--- config.mk ---
export PLATFORM = asap7
export DESIGN_NAME = regfile_master
export DESIGN_NICKNAME = d
export VERILOG_FILES = /design/src/rtl/regfile_master.sv
export SDC_FILE = /design/constraint.sdc
export NUM_CORES = 1
export LEC_CHECK = 0
export BUFFER_PORTS_ARGS = -buffer_cell BUFx2_ASAP7_75t_R
export CORE_ASPECT_RATIO = 0.75
export CORE_MARGIN = 1
export CORE_UTILIZATION = 48
export CORNER = BC
export CTS_CLUSTER_DIAMETER = 5
export DETAILED_ROUTE_END_ITERATION = 8
export GPL_TIMING_DRIVEN = 0
export PLACE_DENSITY_LB_ADDON = 0.25
export SLEW_MARGIN = 40
export SYNTH_ARGS = -nofsm -noshare
export SYNTH_HDL_FRONTEND = slang
export SYNTH_SLANG_ARGS = --single-unit
export TNS_END_PERCENT = 30
--- constraint.sdc ---
# times in ps, capacitances in fF
create_clock -name clk -period 180 [get_ports clk]
set_clock_uncertainty 20 [all_clocks]
set_input_delay 9 -clock clk [delete_from_list [all_inputs] [get_ports clk]]
set_output_delay 9 -clock clk [all_outputs]
set_load 2 [all_outputs]
--- src/rtl/regfile_master.sv ---
// Command-driven initiator for a 3-port regfile (2 combinational reads, 1 clocked write).
// Sequences WRITE / READ / CLEAR / COPY commands and returns one response per command.
module regfile_master #(
    parameter int DATA_W = 32,
    parameter int ADDR_W = 5,
    parameter int NREGS  = 32
) (
    input  logic              clk,
    input  logic              rst_n,
    input  logic              cmd_valid,
    output logic              cmd_ready,
    input  logic [1:0]        cmd_op,
    input  logic [ADDR_W-1:0] cmd_addr_a,
    input  logic [ADDR_W-1:0] cmd_addr_b,
    input  logic [DATA_W-1:0] cmd_wdata,
    output logic              rsp_valid,
    input  logic              rsp_ready,
    output logic [DATA_W-1:0] rsp_data_a,
    output logic [DATA_W-1:0] rsp_data_b,
    output logic              rsp_err,
    output logic              busy,
    output logic [ADDR_W-1:0] rf_ra1,
    output logic [ADDR_W-1:0] rf_ra2,
    output logic [ADDR_W-1:0] rf_wa3,
    output logic [DATA_W-1:0] rf_wd3,
    output logic              rf_we3,
    input  logic [DATA_W-1:0] rf_rd1,
    input  logic [DATA_W-1:0] rf_rd2
);

    typedef enum logic [1:0] {
        OP_WRITE = 2'b00,
        OP_READ  = 2'b01,
        OP_CLEAR = 2'b10,
        OP_COPY  = 2'b11
    } op_t;

    typedef enum logic [2:0] {
        S_IDLE, S_WRITE, S_READ, S_CLEAR, S_COPY_RD, S_COPY_WR, S_RESP
    } state_t;

    state_t            r_state;
    state_t            w_next;
    logic [ADDR_W-1:0] r_addr_a;
    logic [ADDR_W-1:0] r_addr_b;
    logic [DATA_W-1:0] r_wdata;
    logic [DATA_W-1:0] r_tmp;
    logic [ADDR_W-1:0] r_cnt;
    logic [DATA_W-1:0] r_rsp_a;
    logic [DATA_W-1:0] r_rsp_b;
    logic              r_rsp_err;

    logic w_bad_a;
    logic w_bad_b;
    logic w_cmd_bad;
    logic w_accept;
    logic w_clr_last;

    assign w_bad_a    = 32'(cmd_addr_a) >= 32'(NREGS);
    assign w_bad_b    = 32'(cmd_addr_b) >= 32'(NREGS);
    // CLEAR touches no caller-supplied address, so it can never be rejected.
    assign w_cmd_bad  = (cmd_op == OP_WRITE) ? w_bad_a :
                        (cmd_op == OP_CLEAR) ? 1'b0    : (w_bad_a | w_bad_b);
    assign w_accept   = cmd_valid && (r_state == S_IDLE);
    assign w_clr_last = 32'(r_cnt) == 32'(NREGS - 1);

    assign cmd_ready  = (r_state == S_IDLE);
    assign busy       = !cmd_ready;
    assign rsp_valid  = (r_state == S_RESP);
    assign rsp_data_a = r_rsp_a;
    assign rsp_data_b = r_rsp_b;
    assign rsp_err    = r_rsp_err;

    always_ff @(posedge clk or negedge rst_n) begin
        if (!rst_n) r_state <= S_IDLE;
        else        r_state <= w_next;
    end

    always_comb begin
        // NOTE: every output of this block gets a default first so no path can infer a latch.
        w_next = r_state;
        rf_we3 = 1'b0;
        rf_wa3 = '0;
        rf_wd3 = '0;
        rf_ra1 = '0;
        rf_ra2 = '0;
        case (r_state)
            S_IDLE: begin
                if (cmd_valid) begin
                    if (w_cmd_bad) w_next = S_RESP;
                    else begin
                        case (op_t'(cmd_op))
                            OP_WRITE: w_next = S_WRITE;
                            OP_READ:  w_next = S_READ;
                            OP_CLEAR: w_next = S_CLEAR;
                            default:  w_next = S_COPY_RD;
                        endcase
                    end
                end
            end
            S_WRITE: begin
                rf_we3 = 1'b1;
                rf_wa3 = r_addr_a;
                rf_wd3 = r_wdata;
                w_next = S_RESP;
            end
            S_READ: begin
                rf_ra1 = r_addr_a;
                rf_ra2 = r_addr_b;
                w_next = S_RESP;
            end
            S_CLEAR: begin
                rf_we3 = 1'b1;
                rf_wa3 = r_cnt;
                if (w_clr_last) w_next = S_RESP;
            end
            S_COPY_RD: begin
                rf_ra1 = r_addr_a;
                w_next = S_COPY_WR;
            end
            S_COPY_WR: begin
                rf_we3 = 1'b1;
                rf_wa3 = r_addr_b;
                rf_wd3 = r_tmp;
                w_next = S_RESP;
            end
            S_RESP: begin
                if (rsp_ready) w_next = S_IDLE;
            end
            default: w_next = S_IDLE;
        endcase
    end

    always_ff @(posedge clk or negedge rst_n) begin
        // NOTE: sequential state uses non-blocking assignments so every register samples pre-edge values.
        if (!rst_n) begin
            r_addr_a  <= '0;
            r_addr_b  <= '0;
            r_wdata   <= '0;
            r_tmp     <= '0;
            r_cnt     <= '0;
            r_rsp_a   <= '0;
            r_rsp_b   <= '0;
            r_rsp_err <= 1'b0;
        end else begin
            case (r_state)
                S_IDLE: begin
                    if (w_accept) begin
                        r_addr_a  <= cmd_addr_a;
                        r_addr_b  <= cmd_addr_b;
                        r_wdata   <= cmd_wdata;
                        r_rsp_a   <= '0;
                        r_rsp_b   <= '0;
                        r_rsp_err <= w_cmd_bad;
                    end
                end
                S_READ: begin
                    r_rsp_a <= rf_rd1;
                    r_rsp_b <= rf_rd2;
                end
                S_CLEAR:   r_cnt   <= w_clr_last ? '0 : r_cnt + 1'b1;
                S_COPY_RD: r_tmp   <= rf_rd1;
                S_COPY_WR: r_rsp_a <= r_tmp;
                S_RESP: begin
                    if (rsp_ready) begin
                        r_rsp_a   <= '0;
                        r_rsp_b   <= '0;
                        r_rsp_err <= 1'b0;
                    end
                end
                default: ;
            endcase
        end
    end

endmodule

# Word-level counts from Yosys, hierarchy flattened
# Cells that the tools add are included.
dict set report totals {
  register_bits 147
  wordCells 56
  input_bits 112
  output_inout_bits 116
}
dict set report op_classes {
  add_sub_neg 1
  n_reduce_logical 15
  mux 18
  n_eq_ne 13
}
# op count
set ops {}
lappend ops {{$pmux W32 S4} 1}
lappend ops {{$pmux W32 S3} 1}
lappend ops {{$mux W32} 2}
lappend ops {{$pmux W32 S2} 1}
lappend ops {{$mux W5} 3}
lappend ops {{$pmux W3 S5} 1}
lappend ops {{$pmux W5 S3} 1}
lappend ops {{$reduce_and A3 Y1} 4}
lappend ops {{$eq A3 B3 Y1 const B} 3}
lappend ops {{$mux W3} 3}
lappend ops {{$pmux W3 S3} 1}
lappend ops {{$eq A3 B2 Y1 const B} 2}
lappend ops {{$reduce_or A3 Y1} 2}
lappend ops {{$add A5 B1 Y5 const B} 1}
lappend ops {{$eq A5 B5 Y1 const B} 1}
lappend ops {{$ne A2 B1 Y1 const B} 2}
lappend ops {{$ne A2 B2 Y1 const B} 2}
lappend ops {{$reduce_bool A4 Y1} 1}
lappend ops {{$eq A3 B1 Y1 const B} 1}
lappend ops {{$logic_not A3 Y1} 1}
lappend ops {{$mux W1} 3}
lappend ops {{$reduce_bool A3 Y1} 1}
lappend ops {{$eq A2 B1 Y1 const B} 1}
lappend ops {{$eq A2 B2 Y1 const B} 1}
lappend ops {{other kinds (7)} 7}

# Logic depth before layout (Yosys ltp)
# Gate-level depths: netlist (run 1).
dict set report depth {
  ltp_word 4
  depth_mapped 8
  mapped_depth_nobuf 4
}

# Worst setup path before layout (run 1)
# No wires, ideal clock.
dict set report synth_path {
  kind {reg2reg}
  startpoint {reg r_state[1]}
  endpoint {reg r_rsp_a[13], in the netlist rsp_data_a[13]}
  arrival_time_ps 168.4
  path_buffers 3
  path_slack_ps -23.2
  period_less_slack_ps 203.2
  setup_ps 14.9
  t_required_ps 145.1
  path_stages_with_launch 8
  cell_sequence {DFFASRHQNx1 -> INVx2 -> OR3x1 -> BUFx2 -> BUFx3 -> BUFx6f -> NOR2x1 -> AO221x1}
}
dict set report synth_between {
  elab_chain_cells 4
  elab_cells_between_ends 10
  cone_classes {5 x eq/ne; 1 x mux; 4 x reduce/logical}
}
# item line
set synth_lines {}
lappend synth_lines {{start, declared} 42} ;# state_t r_state;
lappend synth_lines {{start signal, assigned} 76} ;# else r_state <= w_next;
lappend synth_lines {{$logic_not A3 Y1} {64, 146}}
lappend synth_lines {{$logic_and A1 B1 Y1} 64} ;# assign w_accept = cmd_valid && (r_state == S_IDLE);
lappend synth_lines {{$ne A2 B1 Y1 (no line)} -}
lappend synth_lines {{$reduce_and A3 Y1 (no line)} -}
lappend synth_lines {{end signal, assigned} 158} ;# r_rsp_a <= rf_rd1;
lappend synth_lines {{end signal, assigned} 163} ;# S_COPY_WR: r_rsp_a <= r_tmp;
lappend synth_lines {{end, declared} 49} ;# logic [DATA_W-1:0] r_rsp_a;
# Several ways; a longest one is shown, not always the timed one.
# A chain may end at the register's enable or synchronous reset.

# Worst setup path after layout (run 1)
dict set report layout_path {
  startpoint {reg r_state[2]}
  endpoint {out rf_ra1[1]}
}
dict set report layout_between {
  elab_chain_cells 3
  elab_cells_between_ends 4
  cone_classes {2 x eq/ne; 1 x mux; 1 x reduce/logical}
}
# item line
set layout_lines {}
lappend layout_lines {{$eq A3 B3 Y1 / $eq A3 B2 Y1 (equally long branches)} 87} ;# case (r_state)
lappend layout_lines {{$reduce_or A2 Y1 (no line) *} -}
lappend layout_lines {{$mux W5 *} 87}
lappend layout_lines {{end, declared} 22} ;# output logic [ADDR_W-1:0] rf_ra1,
# Mark *: on every way between the ends. The rest lies on a longest branch, timed or not.

==> run summary, run 1 <==
Peak supply drop - 15,100 µV
Failing checks - hold timing, setup timing
Crit path time final - 268 ps
Multi-input gate area - 39.3 µm²
Yosys warns - 1
DR pass1 iterations - 4
Most frequent cells in the layout - BUFx2 (709), DFFASRHQNx1 (146), TIEHIx1 (146), NOR2x1 (106)
FF-to-FF End - r_wdata[16]$_DFFE_PN0P_
Critical Path Fanout Max - 5
Cells after synthesis - 661
Final setup violation count - 197
Total number of vias - 11,500
Worst slew margin - 55.6%
Outcome - complete, but fails checks
FILL cells - 733
PD cells - 41,700 nW/µm²
Final Total Pwr - 7.63 mW
Crit path cell chain - BUFx3 > BUFx3 > BUFx6f > AND2x4 > OAI21x1 > NOR2x1 > BUFx3
Register Area - 55.3 µm²
HP Start - cmd_op[0]
Die height - 14.7 µm
I/O Pins - 228
IO Port Bufs - 226
Routed wire length - 3.93 mm
RSZ-0062 raised after global routing - yes
Number of vias per cell - 6.65
Core area - 209 µm²
Antenna Cells - 0
Post-synthesis sequential area ratio - 53.9%
Syn_area_per_cell - 0.155 µm²
R2r startpoint - r_state[1]$_DFFE_PN0P_
Pin count of the biggest net entering global routing - 60
Leak Pwr - 99.7 nW
Primary FF master, synth - DFFASRHQNx1
Final nets - 1,732
Most common cell after layout, fill and taps aside - BUFx2
Iter 0 DRT Violations - 459
Share of cells above drive strength 1 - 58.5%
H-Tree Depth - 4
Hold Violations, Final - 83
Period utilization - 149%
CP Class - reg2out
Root Buffer - BUFx4
Mapped Area - 103 µm²
MaxCap Viol Count - 0
PnR worst setup slack - -88.2 ps
DR WL/cell - 2.28 µm
Share of the synthesized area in the top cell type - 53.9%
GRT Overall Usage - 12.8%
Routability cong. - 0.586
Dominant cells by area after synthesis - DFFASRHQNx1 (54%), NOR2x1 (9.7%), AO21x1 (6.6%)
Critical path's top delay family - buffers and inverters
CTS tree - built
Arr. time, crit path - 239 ps
WP buf/inv - 4
Row cnt - 46
Vias in the first global route - 8,832
Routed Antenna Nets - 0
Drt drc - 0
CTS Buf Count - 17
Worst setup path start - r_state[2]$_DFFE_PN0P_
Worst reg-to-reg setup slack - -48 ps
Pre-CTS WS - -47.4 ps
Sink Count - 146
Crit-path most repeated cell - BUFx3
Crit path capture - rf_ra1[1]
Worst hold path class - in2reg
Gr ovfl total - 0
CP peak stage delay - 49 ps
Crit end category - output port
Critical path depth - 7
First-pass GRT wire length - 4.47 mm
Slew @ Worst Pin - 142 ps
Cell taking the most area after synthesis - DFFASRHQNx1
Fin. max-slew vios - 0
Clock Latency Late Sink - 64 ps
#FFs+latches synth - 146
Worst EP required - 151 ps
F_max - 3730 MHz
Area growth syn-to-layout - 78.0%
Die area - 277 µm²
Clock buffer depth - 2
Initial Util - 49.1%
Die W - 18.9 µm
DP Wirelength - 1.89 mm
Count of cell types in the netlist - 29
CTS clk-pin slew, worst paths - 12 ps
Hold WS - -36.8 ps
CP startpoint kind - register
Async SR Flop Fraction - 100%
CP max-delay cell - DFFASRHQNx1
Worst r2r path cells - 9
-- flip-flops by register name, summed over array words and instances, names as in the netlist --
register	flops
r_addr_a	5
r_addr_b	5
r_cnt	5
r_state	3
r_tmp	32
r_wdata	32
rsp_data_a	32
rsp_data_b	32
-- synthesized netlist by cell type, drive strengths merged (6+ instances only) --
| library cell | instances |
|---|---|
| AO32 | 32 |
| OAI22 | 32 |
| AO221 | 32 |
| NOR2 | 114 |
| OA21 | 6 |
| INV | 81 |
| DFFASRHQN | 146 |
| NAND2 | 7 |
| BUF | 55 |
| AO21 | 78 |
| AND3 | 9 |
| OA211 | 6 |
| AND2 | 42 |
-- tightest hold or removal path, stage by stage --
cell and delay (ps):
BUFx2 13, NAND2x1 10, AOI211x1 11, AO21x1 13
-- worst min-delay path by stage --
stage                                       endpoint  slack [ps]  cells past startpoint
final                         r_state[2]$_DFFE_PN0P_         -37                      4
after floorplan              r_addr_a[0]$_DFFE_PN0P_         -28                      0
after global routing          r_state[2]$_DFFE_PN0P_         -37                      4
after detailed placement  rsp_data_b[10]$_DFFE_PN0P_          -2                      1
after CTS                     r_state[2]$_DFFE_PN0P_         -44                      4
after global placement       r_wdata[29]$_DFFE_PN0P_           4                      2
-- area by class of cell --
| class | count | share of cell area (%) |
|---|---|---|
| inverters | 81 | 1.96 |
| tie cells | 147 | 3.52 |
| multi-input cells | 377 | 21.5 |
| repair buffers | 795 | 33.5 |
| well taps | 92 | 1.47 |
| flip-flops and latches | 146 | 30.3 |
| clock inverters | 12 | 0.877 |
| clock buffers | 20 | 2.07 |
| plain buffers | 55 | 4.79 |
-- timing repair --
item | in CTS | in global routing
setup buffers | 11 | 15
pin swaps | 31 | 19
gates resized for setup | 146 | 64
gates cloned | 10 | 6
hold endpoints to repair | 287 | 135
hold buffers | 237 | 289
setup endpoints to repair | 196 | 196
-- kinds of logic (layout without fill, tap and decap cells) --
logic type | count (synthesis) | count (layout) | synth area share, %
buffers and inverters | 136 | 963 | 8.40
AND/OR/NAND/NOR | 183 | 183 | 15.8
other | 2 | 147 | 0.0852
AO/OA/AOI/OAI | 189 | 189 | 21.0
XOR/XNOR | 5 | 5 | 0.781
flip-flops | 146 | 146 | 53.9
-- stage by stage --
step	utilization [%]	area [µm²]	TNS, ps	instances
2_1_floorplan	-	109	-1699	806
3_3_place_gp	61.4	129	-8763	1124
3_5_place_dp	61.7	129	-4944	1126
4_1_cts	75.4	158	-7119	1416
5_1_grt	87.4	183	-8771	1725
6_report	87.4	183	-8122	1725
-- power by group --
part / leakage, nW / switching [mW] / internal, mW
Clock: 4.48 / 0.559 / 0.629
Combinational: 78.8 / 1.90 / 2.14
Sequential: 16.3 / 0.489 / 1.91
Total: 99.7 / 2.95 / 4.68
-- routing by layer --
| layer | track usage [%] | wire, µm | part of all wire [%] | vias to the layer above |
|---|---|---|---|---|
| M2 | 29.6 | 1090 | 28 | 6003 |
| M6 | 0 | 0 | 0 | 0 |
| M7 | 0 | 0 | 0 | - |
| M5 | 3.92 | 193 | 4.9 | 0 |
| M3 | 25.1 | 2060 | 53 | 1257 |
| M4 | 4.22 | 578 | 15 | 201 |
| M1 | - | - | - | 4010 |
Power figures use the tool's default switching activity.
==> inputs of run 2 (changes only) <==
CORE_UTILIZATION = 35   (was 48)
==> run 2 against run 1 <==
Against the previous run: the run still ends with hold timing, setup timing unresolved; sequential share of layout area decreased by 0.21 points; clock power about the same; setup slack improved by 9.3 ps; non-clock buffer count increased by 8; first-iteration DRC count decreased by 43%; combinational power about the same; register-to-register slack got worse by 7 ps; maximum frequency increased by 3.6%.
==> run summary, run 2 (synthesis gave the netlist of run 1 again) <==
CTS tree - built
Most common cell after layout, fill and taps aside - BUFx2
Die W - 21.8 µm (+15%)
IO Port Bufs - 226 (unchanged)
MaxCap Viol Count - 0 (unchanged)
Total number of vias - 10,900 (-4.8%)
PD cells - 41,200 nW/µm² (-1.2%)
Pin count of the biggest net entering global routing - 54 (-10%)
Worst hold path class - in2reg
CTS Buf Count - 17 (unchanged)
Routability cong. - 0.546 (-6.7%)
WP buf/inv - 5 (+1)
RSZ-0062 raised after global routing - yes
CP startpoint kind - register
Hold Path Depth - 4 (unchanged)
Non-Filler Instances - 1,749 (+1.4%)
Peak supply drop - 12,200 µV (-20%)
Failing checks - hold timing, setup timing
Routed Antenna Nets - 0 (unchanged)
DR pass1 iterations - 4 (unchanged)
PnR worst setup slack - -78.9 ps (+9.29 ps)
Initial Util - 35.7% (-13 points)
FILL cells - 1,364 (+86%)
R2r startpoint - r_state[0]$_DFFE_PN0P_
Crit-path most repeated cell - BUFx6f
Drt drc - 0 (unchanged)
Die area - 367 µm² (+32%)
First-pass GRT wire length - 4.64 mm (+3.8%)
CTS clk-pin slew, worst paths - 12 ps (about the same)
Clock Latency Late Sink - 64 ps (about the same)
DR WL/cell - 2.05 µm (-9.8%)
Crit path time final - 259 ps (-9.29 ps)
Leak Pwr - 100 nW (+0.76%)
Hold WS - -35.7 ps (+1.16 ps)
Multi-input gate area - 39.3 µm² (-0.15%)
CP Class - reg2out
Critical path depth - 7 (unchanged)
Number of vias per cell - 6.24 (-6.1%)
Worst slew margin - 66.2% (+11 points)
HP Start - rf_rd1[19]
Sink Count - 146 (unchanged)
Die height - 16.8 µm (+15%)
Arr. time, crit path - 230 ps (-9 ps)
Worst r2r path cells - 10 (+1)
Slew @ Worst Pin - 108 ps (-33.7 ps)
Clock buffer depth - 2 (unchanged)
Core area - 287 µm² (+37%)
Antenna Cells - 0 (unchanged)
FF-to-FF End - r_addr_a[3]$_DFFE_PN0P_
Critical Path Fanout Max - 8 (+3)
Outcome - complete, but fails checks
Crit end category - output port
GRT Overall Usage - 10.0% (-2.7 points)
Area growth syn-to-layout - 79.3%
Final Total Pwr - 7.59 mW (-0.53%)
Dpl cells - 1,142 (+1.4%)
Gr ovfl total - 0 (unchanged)
Final setup TNS - -9441 ps (-1319 ps)
Root Buffer - BUFx4
Worst EP required - 151 ps (about the same)
I/O Pins - 228 (unchanged)
Iter 0 DRT Violations - 262 (-43%)
Register Area - 55.3 µm² (unchanged)
Crit path cell chain - INVx2 > BUFx6f > OR3x1 > BUFx6f > BUFx6f > OAI22x1 > BUFx3
Row cnt - 54 (+17%)
Period utilization - 144% (-5.2 points)
Routed wire length - 3.59 mm (-8.5%)
Final setup violation count - 197 (unchanged)
Worst Hold End - r_tmp[19]$_DFFE_PN0P_
Share of cells above drive strength 1 - 58.3% (-0.22 points)
Hold Violations, Final - 107 (+29%)
CP max-delay cell - DFFASRHQNx1
Most frequent cells in the layout - BUFx2 (725), DFFASRHQNx1 (146), TIEHIx1 (146), NOR2x1 (113)
Fin. max-slew vios - 0 (unchanged)
Vias in the first global route - 8,849 (+0.19%)
Worst reg-to-reg setup slack - -55 ps (-7 ps)
Critical path's top delay family - buffers and inverters
DP Wirelength - 2.04 mm (+7.9%)
F_max - 3860 MHz (+3.6%)
Final nets - 1,740 (+0.46%)
H-Tree Depth - 4 (unchanged)
CP peak stage delay - 50 ps (about the same)
## run 2: cell types whose count changed in the layout (fill, tap and decap cells not counted), sizes merged
cell | before | now
INV | 91 | 92
CKINVDC | 2 | 0
BUF | 870 | 879
## run 2: worst register-to-register path, stage by stage, from the launching register on
cell and delay [ps]:
DFFASRHQNx1 49, BUFx6f 17, BUFx6f 12, BUFx6f 13
AND3x1 20, BUFx6f 15, AND2x4 16, BUFx12f 18
BUFx12f 22, NOR2x1 10, AO21x1 17
## run 2: where the power goes
part	switching, mW	leakage (nW)	internal (mW)	total [mW]
Sequential	0.450	16.3	1.91	2.36
Combinational	1.85	79.6	2.20	4.04
Clock	0.534	4.45	0.649	1.18
## run 2: routing by layer
metal | wire, µm | GRT usage, % | share of wire, % | vias up
M1 | - | - | - | 4026
M2 | 1270 | 23.7 | 35 | 5827
M3 | 1750 | 19.0 | 49 | 860
M4 | 382 | 3.27 | 11 | 195
M5 | 178 | 3.57 | 5.0 | 4
M6 | 1 | 0 | 0.028 | 4
M7 | 7 | 0 | 0.19 | -
## run 2: timing repair
item / 4_1_cts / 5_1_grt
hold buffers: 244 / 294
endpoints found under the setup margin: 196 / 197
pin swaps: 69 / 17
gates cloned: 7 / 2
setup buffers: 21 / 7
hold endpoints to repair: 287 / 151
gates resized for setup: 184 / 28
## run 2: final cells by class
cell class                      count  share of cell area, %
Timing Repair Buffer              804                   34.0
Sequential cell                   146                   30.1
Multi-Input combinational cell    377                   21.3
Buffer                             54                   4.77
Tie cell                          147                   3.49
Clock buffer                       21                   2.16
Inverter                           81                   1.96
Tap cell                          108                   1.71
Clock inverter                     11                  0.515
## run 2: through the flow
step / setup WS (ps) / hold WS [ps] / area (µm²) / util, %
finish: -78.9 / -35.7 / 184 / 64.1
global placement: -47.2 / 3.72 / 129 / 44.9
floorplan: -15.1 / -27.9 / 109 / -
detailed placement: -47.6 / -1.71 / 130 / 45.1
CTS: -78.5 / -44.9 / 161 / 55.9
global route: -88.6 / -38.1 / 184 / 64.1
## run 2: worst max-delay path by stage
stage	from	endpoint
after global routing	r_state[2]$_DFFE_PN0P_	rf_wd3[26]
after detailed placement	r_state[1]$_DFFE_PN0P_	rf_wd3[14]
final	r_state[2]$_DFFE_PN0P_	rf_wd3[26]
after floorplan	r_state[1]$_DFFE_PN0P_	rsp_data_a[13]$_DFFE_PN0P_
after CTS	r_state[0]$_DFFE_PN0P_	rf_wd3[24]
after global placement	r_state[1]$_DFFE_PN0P_	rf_wd3[10]
==> inputs of run 3 (changes only) <==
--- a/config.mk
+++ b/config.mk
@@ -11,4 +11,5 @@
 export CORE_UTILIZATION = 35
 export CORNER = BC
+export CTS_BUF_LIST = BUFx16f_ASAP7_75t_R
 export CTS_CLUSTER_DIAMETER = 5
 export DETAILED_ROUTE_END_ITERATION = 8
==> constraint.sdc (replaced) <==
# times in ps, capacitances in fF
create_clock -name clk -period 180 [get_ports clk]
set_clock_uncertainty 20 [all_clocks]
set_input_delay 18 -clock clk [delete_from_list [all_inputs] [get_ports clk]]
set_output_delay 18 -clock clk [all_outputs]
set_load 2 [all_outputs]
==> run 3 against run 2 <==
Against the previous run: the run ends with setup timing unresolved; cell count shrank 8.1%; register-to-register slack about the same; design area down 5.1%; critical path depth unchanged; wire length fell by 7.2%; non-clock buffer count shrank 142; total power is 2.4% higher.
==> run summary, run 3 (synthesis gave the netlist of run 1 again) <==
Outcome - complete, but fails checks
Failing checks - setup timing
Final setup TNS - -6859 ps (+2582 ps)
DP Wirelength - 2.01 mm (-1.1%)
Die area - 367 µm² (unchanged)
Share of cells above drive strength 1 - 54.4% (-3.9 points)
PD cells - 44,500 nW/µm² (+7.9%)
Total number of vias - 10,100 (-7.1%)
Drt drc - 0 (unchanged)
Clock buffer depth - 2 (unchanged)
DR pass1 iterations - 4 (unchanged)
GRT busiest layer - M2
Wl on M2 - 1.22 mm (-4.0%)
Gr ovfl total - 0 (unchanged)
F_max - 3950 MHz (+2.3%)
Area growth syn-to-layout - 70.0%
CP Class - reg2out
Final setup violation count - 194 (-1.5%)
CTS Buf Count - 17 (unchanged)
Initial Util - 35.7% (unchanged)
Number of vias per cell - 6.31 (+1.2%)
DR WL/cell - 2.07 µm (+0.99%)
IO Port Bufs - 226 (unchanged)
Core area - 287 µm² (unchanged)
PnR worst setup slack - -73.1 ps (+5.80 ps)
Hold Violations, Final - 0 (-100%)
GR Layer Usage M4 - 3.20% (-0.063 points)
Leak Pwr - 95.8 nW (-4.6%)
Most common cell after layout, fill and taps aside - BUFx2
Routing usage on M3 - 18.7% (-0.28 points)
Arr. time, crit path - 215 ps (-15 ps)
Fin. max-slew vios - 0 (unchanged)
Worst EP required - 142 ps (-9 ps)
Vias in the first global route - 8,520 (-3.7%)
GR Util M2 - 23.5% (-0.17 points)
Crit end category - output port
Worst slew margin - 57.0% (-9.1 points)
RSZ-0062 raised after global routing - yes
Final nets - 1,598 (-8.2%)
Period utilization - 141% (-3.2 points)
FILL cells - 1,358 (-0.44%)
Iter 0 DRT Violations - 202 (-23%)
Crit path time final - 253 ps (-5.80 ps)
M4 WL - 354 µm (-7.3%)
Clock Latency Late Sink - 48 ps (-16 ps)
Peak supply drop - 14,600 µV (+20%)
Root Buffer - BUFx16f
Routed wire length - 3.33 mm (-7.2%)
Non-Filler Instances - 1,607 (-8.1%)
CTS tree - built
CTS clk-pin slew, worst paths - 11 ps (-2 ps)
Row cnt - 54 (unchanged)
First-pass GRT wire length - 4.57 mm (-1.7%)
Antenna Cells - 0 (unchanged)
CP startpoint kind - register
I/O Pins - 228 (unchanged)
H-Tree Depth - 4 (unchanged)
Die height - 16.8 µm (unchanged)
Worst hold path class - in2reg
Routed Antenna Nets - 0 (unchanged)
Post-Route Utilization - 60.8% (-3.3 points)
Slew @ Worst Pin - 138 ps (+29.2 ps)
MaxCap Viol Count - 0 (unchanged)
Dpl cells - 1,142 (unchanged)
Routability cong. - 0.552 (+1.0%)
GRT Overall Usage - 9.87% (-0.17 points)
Critical Path Fanout Max - 8 (unchanged)
Most frequent cells in the layout - BUFx2 (585), DFFASRHQNx1 (146), TIEHIx1 (146), NOR2x1 (113), INVx1 (78)
Sink Count - 146 (unchanged)
M3 WL - 1.62 mm (-7.5%)
Pin count of the biggest net entering global routing - 58 (+7.4%)
Hold WS - 1.25 ps (+36.9 ps)
Die W - 21.8 µm (unchanged)
-- run 3: cell types whose count changed in the layout (fill, tap and decap cells not counted), sizes merged --
cell / before / now
BUF: 879 / 733
CKINVDC: 0 / 1
INV: 92 / 95
-- run 3: layout make-up --
type,instances,area [µm²],share of cell area (%)
Timing Repair Buffer,661,51.3,29.4
Clock buffer,17,5.45,3.12
Tap cell,108,3.15,1.80
Multi-Input combinational cell,377,38.9,22.3
Buffer,55,8.86,5.08
Sequential cell,146,55.3,31.7
Inverter,81,3.62,2.07
Tie cell,147,6.43,3.68
Clock inverter,15,1.55,0.885
-- run 3: what timing repair did --
item                       in CTS  in global routing
gates resized for setup       148                 26
pin swaps                      32                 24
hold buffers                  241                148
setup endpoints to repair     196                196
hold endpoints to repair      232                117
setup buffers                  20                 13
cloned                          8                  5
-- run 3: routing by layer --
layer | vias to the layer above | part of all wire [%]
M1 | 3742 | -
M2 | 5502 | 37
M3 | 737 | 49
M4 | 163 | 11
M5 | 2 | 4.2
M6 | 0 | 0
M7 | - | 0
-- run 3: stage by stage --
step	setup slack, ps	area [µm²]	total power, mW
2_1_floorplan	-16.1	110	4.66
3_3_place_gp	-55.3	129	5.42
3_5_place_dp	-50.5	130	5.43
4_1_cts	-71.1	162	7.58
5_1_grt	-78.9	175	7.99
6_report	-73.1	175	7.77
-- run 3: worst max-delay path: stages (launching register included) --
cell         delay, ps
DFFASRHQNx1         52
INVx2               11
BUFx6f              14
OR3x1               20
BUFx6f              19
BUFx4f              20
OAI22x1             11
BUFx2               18
-- run 3: worst paths after layout --
kind	startpoint	to	slack (ps)	depth (start not counted)
max	r_state[2]$_DFFE_PN0P_	rf_wd3[16]	-73	7
min	cmd_wdata[2]	r_wdata[2]$_DFFE_PN0P_	1	5
max reg2reg	r_state[2]$_DFFE_PN0P_	r_cnt[4]$_DFFE_PN0P_	-56	8
min reg2reg	rsp_data_b[31]$_DFFE_PN0P_	rsp_data_b[31]$_DFFE_PN0P_	26	2
max in group asynchronous	rst_n	r_tmp[16]$_DFFE_PN0P_	83	6
min in group asynchronous	rst_n	rsp_data_b[10]$_DFFE_PN0P_	15	5
-- run 3: power by group --
group	internal [mW]	leakage, nW	switching (mW)	total, mW
Combinational	2.08	72.9	1.79	3.87
Clock	0.913	6.55	0.621	1.53
Sequential	1.92	16.3	0.453	2.37
